[src/rtl/stream_src_gen.sv]
// Packet source for the FT600 endpoint buffers: fixed-length packets of
// incrementing words, with a persistent sequence counter per endpoint.
module stream_src_gen #(
    parameter int          LEN_W    = 16,
    parameter logic [31:0] SEED_INC = 32'd1
) (
    input  logic             fifoClk,
    input  logic             fifoRst,
    input  logic             start,
    input  logic [2:0]       ep_sel,
    input  logic [LEN_W-1:0] pkt_len,
    input  logic             abort,
    input  logic             clr_seq,
    input  logic             tx_ready,
    output logic             tx_valid,
    output logic [31:0]      tx_data,
    output logic [3:0]       tx_be,
    output logic             tx_last,
    output logic [2:0]       tx_ep_num,
    output logic             busy,
    output logic             done,
    output logic             aborted,
    output logic             err
);
    typedef enum logic [1:0] {IDLE, LOAD, SEND, FIN} state_t;

    state_t           state;
    logic [2:0]       ep;
    logic [LEN_W-1:0] len;
    logic [LEN_W:0]   words_left;
    logic [3:0]       last_be;
    logic             abort_q;
    logic [3:0][31:0] seq;

    logic [1:0]       idx;
    logic [LEN_W:0]   words_calc;
    logic [3:0]       be_calc;
    logic [31:0]      next_word;
    logic             hs;
    logic             start_ok;

    // endpoints 1..4 map onto counter slots 0..3 (3'b100 wraps to 2'b11)
    assign idx        = ep[1:0] - 2'd1;
    assign words_calc = ({1'b0, len} + (LEN_W+1)'(3)) >> 2;
    assign next_word  = tx_data + SEED_INC;
    assign hs         = tx_valid & tx_ready;
    assign start_ok   = (pkt_len != '0) && (ep_sel >= 3'd1) && (ep_sel <= 3'd4);

    always_comb begin
        be_calc = 4'b1111;
        case (len[1:0])
            2'b01:   be_calc = 4'b0001;
            2'b10:   be_calc = 4'b0011;
            2'b11:   be_calc = 4'b0111;
            default: be_calc = 4'b1111;
        endcase
    end

    always_ff @(posedge fifoClk or posedge fifoRst) begin
        if (fifoRst) begin
            state      <= IDLE;
            ep         <= '0;
            len        <= '0;
            words_left <= '0;
            last_be    <= '0;
            abort_q    <= 1'b0;
            seq        <= '0;
            tx_valid   <= 1'b0;
            tx_data    <= '0;
            tx_be      <= '0;
            tx_last    <= 1'b0;
            tx_ep_num  <= '0;
            busy       <= 1'b0;
            done       <= 1'b0;
            aborted    <= 1'b0;
            err        <= 1'b0;
        end else begin
            err <= 1'b0;
            case (state)
                IDLE: begin
                    // clear lands before LOAD reads the counter, so a
                    // simultaneous start begins at zero
                    if (clr_seq) seq <= '0;
                    if (start) begin
                        if (start_ok) begin
                            ep    <= ep_sel;
                            len   <= pkt_len;
                            busy  <= 1'b1;
                            state <= LOAD;
                        end else begin
                            err <= 1'b1;
                        end
                    end
                end
                LOAD: begin
                    words_left <= words_calc;
                    last_be    <= be_calc;
                    abort_q    <= 1'b0;
                    tx_valid   <= 1'b1;
                    tx_data    <= seq[idx];
                    tx_ep_num  <= ep;
                    tx_last    <= (words_calc == (LEN_W+1)'(1));
                    tx_be      <= (words_calc == (LEN_W+1)'(1)) ? be_calc : 4'b1111;
                    state      <= SEND;
                end
                SEND: begin
                    if (hs) begin
                        seq[idx]   <= next_word;
                        words_left <= words_left - (LEN_W+1)'(1);
                        if (tx_last || abort || abort_q) begin
                            tx_valid <= 1'b0;
                            tx_last  <= 1'b0;
                            tx_be    <= '0;
                            busy     <= 1'b0;
                            done     <= 1'b1;
                            aborted  <= ~tx_last;
                            state    <= FIN;
                        end else begin
                            tx_data <= next_word;
                            tx_last <= (words_left == (LEN_W+1)'(2));
                            tx_be   <= (words_left == (LEN_W+1)'(2)) ? last_be : 4'b1111;
                        end
                    end else if (abort) begin
                        abort_q <= 1'b1;
                    end
                end
                FIN: begin
                    done    <= 1'b0;
                    aborted <= 1'b0;
                    state   <= IDLE;
                end
                default: state <= IDLE;
            endcase
        end
    end
endmodule

[config.mk]
export PLATFORM = asap7
export DESIGN_NAME = stream_src_gen
export DESIGN_NICKNAME = d
export VERILOG_FILES = /design/src/rtl/stream_src_gen.sv
export SDC_FILE = /design/constraint.sdc
export NUM_CORES = 1
export LEC_CHECK = 0
export BUFFER_PORTS_ARGS = -buffer_cell BUFx4_ASAP7_75t_R
export CELL_PAD_IN_SITES_DETAIL_PLACEMENT = 1
export CELL_PAD_IN_SITES_GLOBAL_PLACEMENT = 2
export CORE_MARGIN = 1.2
export CORE_UTILIZATION = 35
export CORNER = TC
export CTS_BUF_LIST = BUFx8_ASAP7_75t_R
export CTS_CLUSTER_DIAMETER = 25
export DETAILED_ROUTE_END_ITERATION = 16
export GPL_TIMING_DRIVEN = 0
export PLACE_DENSITY_LB_ADDON = 0.1
export SLEW_MARGIN = 20
export SYNTH_ARGS = -nofsm -noshare
export SYNTH_HDL_FRONTEND = slang
export SYNTH_SLANG_ARGS = --single-unit
[constraint.sdc]
# times in ps, capacitances in fF
create_clock -name fifoClk -period 1240 [get_ports fifoClk]
set_input_delay 62 -clock fifoClk [delete_from_list [all_inputs] [get_ports fifoClk]]
set_output_delay 62 -clock fifoClk [all_outputs]
set_load 2 [all_outputs]
==> flow_metrics.py, run 1 <==
metrics = {
    "status": {
        "outcome": "finished, final reports clean",
    },
    "worst_setup_path": {
        "rr_worst_depth": 9,
        "critical_path.top_delay_family": "simple AND/OR/NAND/NOR gates",
        "cp_num_buf_inv": 3,
        "criticalPathCategory": "reg -> reg",
        "critPathRequiredTime_ps": 1307,
        "cp_max_fo": 10,
        "timing.rr.end": "seq[15]",
        "critPathArrivalTime_ps": 505,
        "worstReg2RegStart": "tx_data[1]",
        "rrSetupSlack_ps": 802,
        "cpMaxStageDelayCell": "DFFASRHQNx1",
        "max_stage_delay_ps": 79,
        "worstPathCellList": "OR5x1 > BUFx3 > OR3x1 > BUFx6f > BUFx2 > NOR2x1 > OR2x2 > AND3x1 > OA21x2",
        "endpoint_kind": "flip-flop",
        "worstSetupStartpointType": "flip-flop",
    },
    "yosys": {
        "synth_top_area_cell": "DFFASRHQNx1",
        "ys.warnings.count": 1,
        "ys_top_cells_by_area": "DFFASRHQNx1, AO21x1, OA21x2",
        "ys_dominant_reg_cell": "DFFASRHQNx1",
        "seq_area_frac_synth_pct": 45.78,
        "synth_common_cells": "DFFASRHQNx1, INVx1, AO21x1",
        "async_flop_share_pct": 100.0,
        "syn_area_um2": 178.9,
        "synth_cells": 1267,
        "synth.top_cell.area_share_pct": 45.78,
        "yosys.cell_types.count": 35,
        "synth_seq_cells": 216,
        "synth_most_common_cell": "DFFASRHQNx1",
        "avgSynthCellArea_um2": 0.1412,
    },
    "power_and_ir_drop": {
        "peakVddDrop_v": 0.001289,
        "power_mw": 1.187,
        "power_leakage_nw": 149.1,
        "p_per_area_nw_per_um2": 5651,
    },
    "global_routing": {
        "grt_max_degree": 47,
        "grt_use_total_pct": 11.21,
        "first_global_vias": 12660,
        "grt_pass1_wl_mm": 8.382,
        "gr-total-overflow": 0,
    },
    "clock_network": {
        "cts.clk_slew.worst_paths_ps": 14,
        "cts_tree": "done",
        "cts_resized": 0,
        "cts.sinks": 216,
        "cts_buffers": 29,
        "clockBufferDepth": 3,
        "root_buffer": "BUFx8",
        "clock_latency_ps": 87,
        "cts_htree_levels": 1,
    },
    "drt": {
        "wl_per_cell_um": 3.321,
        "wirelength_mm": 5.902,
        "drt_iter0_drc": 366,
        "drtAntennaViolNets": 0,
        "drtPass1Iterations": 4,
        "dr_total_vias": 14340,
        "drc": 0,
        "viasPerCell": 8.068,
    },
    "die": {
        "die_w_um": 25.01,
        "die-area_um2": 625.3,
        "coreArea_um2": 504.6,
        "start_util_pct": 35.45,
        "rows": 83,
        "die_height_um": 25.01,
        "ios": 70,
    },
    "timing": {
        "slew_viol_final": 0,
        "fin_tns_setup_ps": 0,
        "clock_skew_ps": 6.938,
        "slew_headroom_pct": 68.30,
        "fmax_mhz": 2283,
        "tightest_slew_ps": 101.4,
        "finalSetupViolations": 0,
        "fin_crit_sh_pct": 35.32,
        "rsz0062_at_grt": "false",
        "finalHoldViolCount": 0,
        "min_period_ps": 438.0,
        "setup_ws_ps": 802.0,
    },
    "placed_design": {
        "io_buffers": 69,
        "place_ws_ps": 813.2,
        "dp_hpwl_mm": 4.208,
        "placed_cell_area_um2": 202.4,
        "gp_congestion": 0.5757,
    },
    "finish": {
        "drive_above_1_share_pct": 28.43,
        "stdcell_area_um2": 210.1,
        "area_delta_synth_final_pct": 17.45,
        "n_antenna_cell": 0,
        "nNetsFinal": 1614,
    },
    "hold_path": {
        "hold-path-endpoint": "len[12]",
        "hp-start": "pkt_len[12]",
        "whs_path_depth": 2,
        "hold_path.class": "in -> reg",
    },
    "flow_run": {
        "drv_cap": 0,
    },
}
state kept, by name, indices dropped and copies added, names as in the netlist:
signal and flops:
err 1, tx_be 4, tx_ep_num 3, busy 1
ep 3, len 16, last_be 4, seq 128
abort_q 1, aborted 1, words_left 17, tx_valid 1
state 2, tx_last 1, tx_data 32, done 1
cell usage in the layout (no fill, tap or decap), drive strengths merged, types with 17 or more instances in the layout:
master,synthesis,routed
DFFASRHQN,216,216
TIEHI,1,216
BUF,100,215
INV,130,144
AO21,112,112
NAND2,101,101
OA21,95,95
OR3,84,84
OAI21,79,79
AND3,61,61
OA211,57,57
AO32,34,34
AND2,32,32
NOR2,20,20
OR2,19,19
XNOR2,17,17
OAI22,17,17
per-layer routing:
metal	wire length [um]	part of all wire (%)	vias to the layer above	track usage [%]
M7	0	0	-	0
M6	0	0	0	0
M5	92	1.6	0	1.388
M4	567	9.6	98	2.826
M3	2789	47	914	22.18
M2	2451	42	8453	28.28
M1	-	-	4871	-
how the worst max path moves through the flow:
| stage | start | to | depth (start not counted) |
|---|---|---|---|
| 2_1_floorplan | fifoRst | abort_q | 1 |
| 3_3_place_gp | fifoRst | tx_data[27] | 2 |
| 3_5_place_dp | tx_data[1] | seq[15] | 9 |
| 4_1_cts | tx_data[0] | seq[15] | 9 |
| 5_1_grt | tx_data[0] | seq[15] | 9 |
| 6_report | tx_data[1] | seq[15] | 9 |
power breakdown:
group | total, mW | switching (mW) | internal (mW)
clock network | 0.188 | 0.0802 | 0.108
logic | 0.653 | 0.362 | 0.290
registers | 0.346 | 0.0648 | 0.281
total | 1.19 | 0.507 | 0.680
kinds of logic (layout without fill, tap and decap cells):
logic type	after synthesis	in the layout	share of synthesized area, %
AO/OA/AOI/OAI	431	431	26.18
AND/OR/NAND/NOR	364	364	18.41
buffers and inverters	230	359	7.369
flip-flops	216	216	45.78
XOR/XNOR	25	25	2.242
other	1	216	0.02445
metrics by stage:
stage	util (%)	std cells	hold slack, ps
2_1_floorplan	-	1482	53.81
3_3_place_gp	39.66	1717	55.76
3_5_place_dp	40.11	1722	55.74
4_1_cts	41.62	1776	0.1015
5_1_grt	41.63	1777	0.7238
6_report	41.63	1777	7.286
area by class of cell:
cell class / instances / area (um^2)
buffer: 100 / 7.494
clock buffer: 39 / 6.823
clock inverter: 14 / 0.7290
fill: 3130 / 294.5
inverter: 130 / 5.730
multi-input combinational: 820 / 83.76
sequential: 216 / 81.88
tap: 166 / 4.841
tie: 216 / 9.448
timing repair buffer: 76 / 9.375
what timing repair did:
item,in CTS,in global routing
setup buffers,0,0
hold buffers,1,1
hold endpoints to repair,12,5
(Power assumes the default switching activity.)
==> run 2: changes to the inputs <==
==> constraint.sdc (replaced) <==
# times in ps, capacitances in fF
create_clock -name fifoClk -period 415 [get_ports fifoClk]
set_input_delay 20.75 -clock fifoClk [delete_from_list [all_inputs] [get_ports fifoClk]]
set_output_delay 20.75 -clock fifoClk [all_outputs]
set_load 2 [all_outputs]
==> run 2 against run 1 <==
  * Critical path depth is 1 lower
  * Register-to-register slack worse by 790 ps
  * Final cell count is 3.8% higher
  * Sequential power grew to 3.0 times the previous value
  * Largest power group unchanged
  * Highest routed layer unchanged
==> flow_metrics.py, run 2 (synthesis gave the netlist of run 1 again) <==
metrics = {
    "global_routing": {
        "gr-total-overflow": 0,
        "first_global_vias": 12960,
        "grt_use_total_pct": 11.21,
        "grt_pass1_wl_mm": 8.445,
        "grt_max_degree": 80,
    },
    "timing": {
        "min_period_ps": 404.6,
        "slew_viol_final": 0,
        "slew_headroom_pct": 54.64,
        "rsz0062_at_grt": "false",
        "tightest_slew_ps": 145.1,
        "fmax_mhz": 2472,
        "setup_ws_ps": 10.42,
        "fin_tns_setup_ps": 0,
        "fin_hold_ws_ps": 14.85,
        "finalHoldViolCount": 0,
        "fin_crit_sh_pct": 97.49,
        "clock_skew_ps": 5.493,
        "finalSetupViolations": 0,
    },
    "placed_design": {
        "gp_congestion": 0.5728,
        "io_buffers": 69,
        "dp_hpwl_mm": 4.166,
        "place_ws_ps": -10.10,
        "placed_cell_area_um2": 201.1,
        "dp.cells": 1719,
    },
    "die": {
        "die_height_um": 25.01,
        "die-area_um2": 625.3,
        "rows": 83,
        "coreArea_um2": 504.6,
        "ios": 70,
        "die_w_um": 25.01,
        "start_util_pct": 35.45,
    },
    "finish": {
        "multi_input_area_um2": 83.84,
        "fin_util_pct": 42.55,
        "fillers": 3227,
        "n_antenna_cell": 0,
        "area_delta_synth_final_pct": 20.04,
        "drive_above_1_share_pct": 31.53,
        "nNetsFinal": 1680,
        "regArea_um2": 81.88,
        "largest_reg_flops": 128,
        "top_regs": "seq x128, tx_data x32, words_left x17",
        "largest_register": "seq",
        "most-common-layout-cells": "DFFASRHQNx1, TIEHIx1, BUFx2",
        "stdcell_area_um2": 214.7,
        "instances_no_fill": 1844,
    },
    "drt": {
        "drc": 0,
        "drt_iter0_drc": 326,
        "viasPerCell": 8.052,
        "drtPass1Iterations": 4,
        "dr_total_vias": 14850,
        "wl_per_cell_um": 3.211,
        "drtAntennaViolNets": 0,
        "wirelength_mm": 5.921,
    },
    "power_and_ir_drop": {
        "combPwrFrac_pct": 55.3,
        "swShare_pct": 42.38,
        "power_mw": 3.606,
        "clkPwrFrac_pct": 16.1,
        "power_leakage_nw": 153.3,
        "peakVddDrop_v": 0.004487,
        "internal_power_mw": 2.078,
        "p_per_area_nw_per_um2": 16800,
        "pwr-share-seq_pct": 28.6,
        "p_sw_mw": 1.528,
    },
    "status": {
        "outcome": "finished, final reports clean",
    },
    "flow_run": {
        "drv_cap": 0,
    },
    "hold_path": {
        "whs_path_depth": 4,
        "hold_path.class": "in -> reg",
        "hp-start": "start",
        "hold-path-endpoint": "err",
    },
    "clock_network": {
        "cts_tree": "done",
        "root_buffer": "BUFx8",
        "clock_latency_ps": 87,
        "cts.sinks": 216,
        "cts_buffers": 29,
        "cts_htree_levels": 1,
        "cts.clk_slew.worst_paths_ps": 15,
        "clockBufferDepth": 3,
    },
    "worst_setup_path": {
        "critPathArrivalTime_ps": 471,
        "worstSetupStartpointType": "flip-flop",
        "endpoint_kind": "flip-flop",
        "rrSetupSlack_ps": 10,
        "cp_max_fo": 19,
        "timing.rr.end": "tx_data[8]",
        "rr_worst_depth": 8,
        "worstReg2RegStart": "state[1]",
        "criticalPathCategory": "reg -> reg",
        "critPathRequiredTime_ps": 482,
    },
}
## run 2: cell types whose count changed in the layout (fill, tap and decap cells not counted), sizes merged
cell / change
INV: -1
BUF: +68
## run 2: metal layers
metal	up-vias	routed length, um	part of all wire [%]	GRT usage [%]
M2	8866	2419	41	27.92
M6	0	0	0	0
M4	93	527	8.9	2.174
M7	-	0	0	0
M5	0	86	1.5	1.284
M3	884	2887	49	23.08
M1	5004	-	-	-
## run 2: layout make-up
class	count	share of cell area [%]
multi-input combinational	820	39.04
buffer	98	3.422
tie	216	4.400
inverter	130	2.709
tap	166	2.254
clock inverter	13	0.3056
timing repair buffer	144	6.390
clock buffer	41	3.341
sequential	216	38.13
## run 2: critical path: stages (launching register included)
cell and delay, ps:
DFFASRHQNx1 55, BUFx3 32, INVx2 32, AND2x2 39, NAND2x1 27, OA21x2 45
BUFx2 69, AO21x1 34, AO22x1 23
## run 2: what timing repair did
| action | in CTS | in global routing |
|---|---|---|
| gates resized for setup | 1 | 3 |
| hold endpoints to repair | 84 | 0 |
| setup buffers | 2 | 1 |
| gates cloned | 0 | 0 |
| hold buffers | 68 | 0 |
| pin swaps | 0 | 0 |
| endpoints found under the setup margin | 9 | 31 |
## run 2: worst max-delay path by stage
stage | startpoint | endpoint | slack, ps
global placement | fifoRst | tx_data[27] | -61
detailed placement | state[1] | tx_data[29] | -10
global route | state[1] | tx_data[8] | 1
floorplan | tx_data[1] | seq[61] | 59
finish | state[1] | tx_data[8] | 10
CTS | state[0] | seq[10] | 0.4
## run 2: power by group through the flow
stage	clock network [mW]	logic (mW)	registers [mW]
floorplan	0	1.49	1.02
global placement	0	1.92	1.05
detailed placement	0	1.93	1.05
CTS	0.587	1.98	1.03
global route	0.609	2.07	1.05
finish	0.580	1.99	1.03
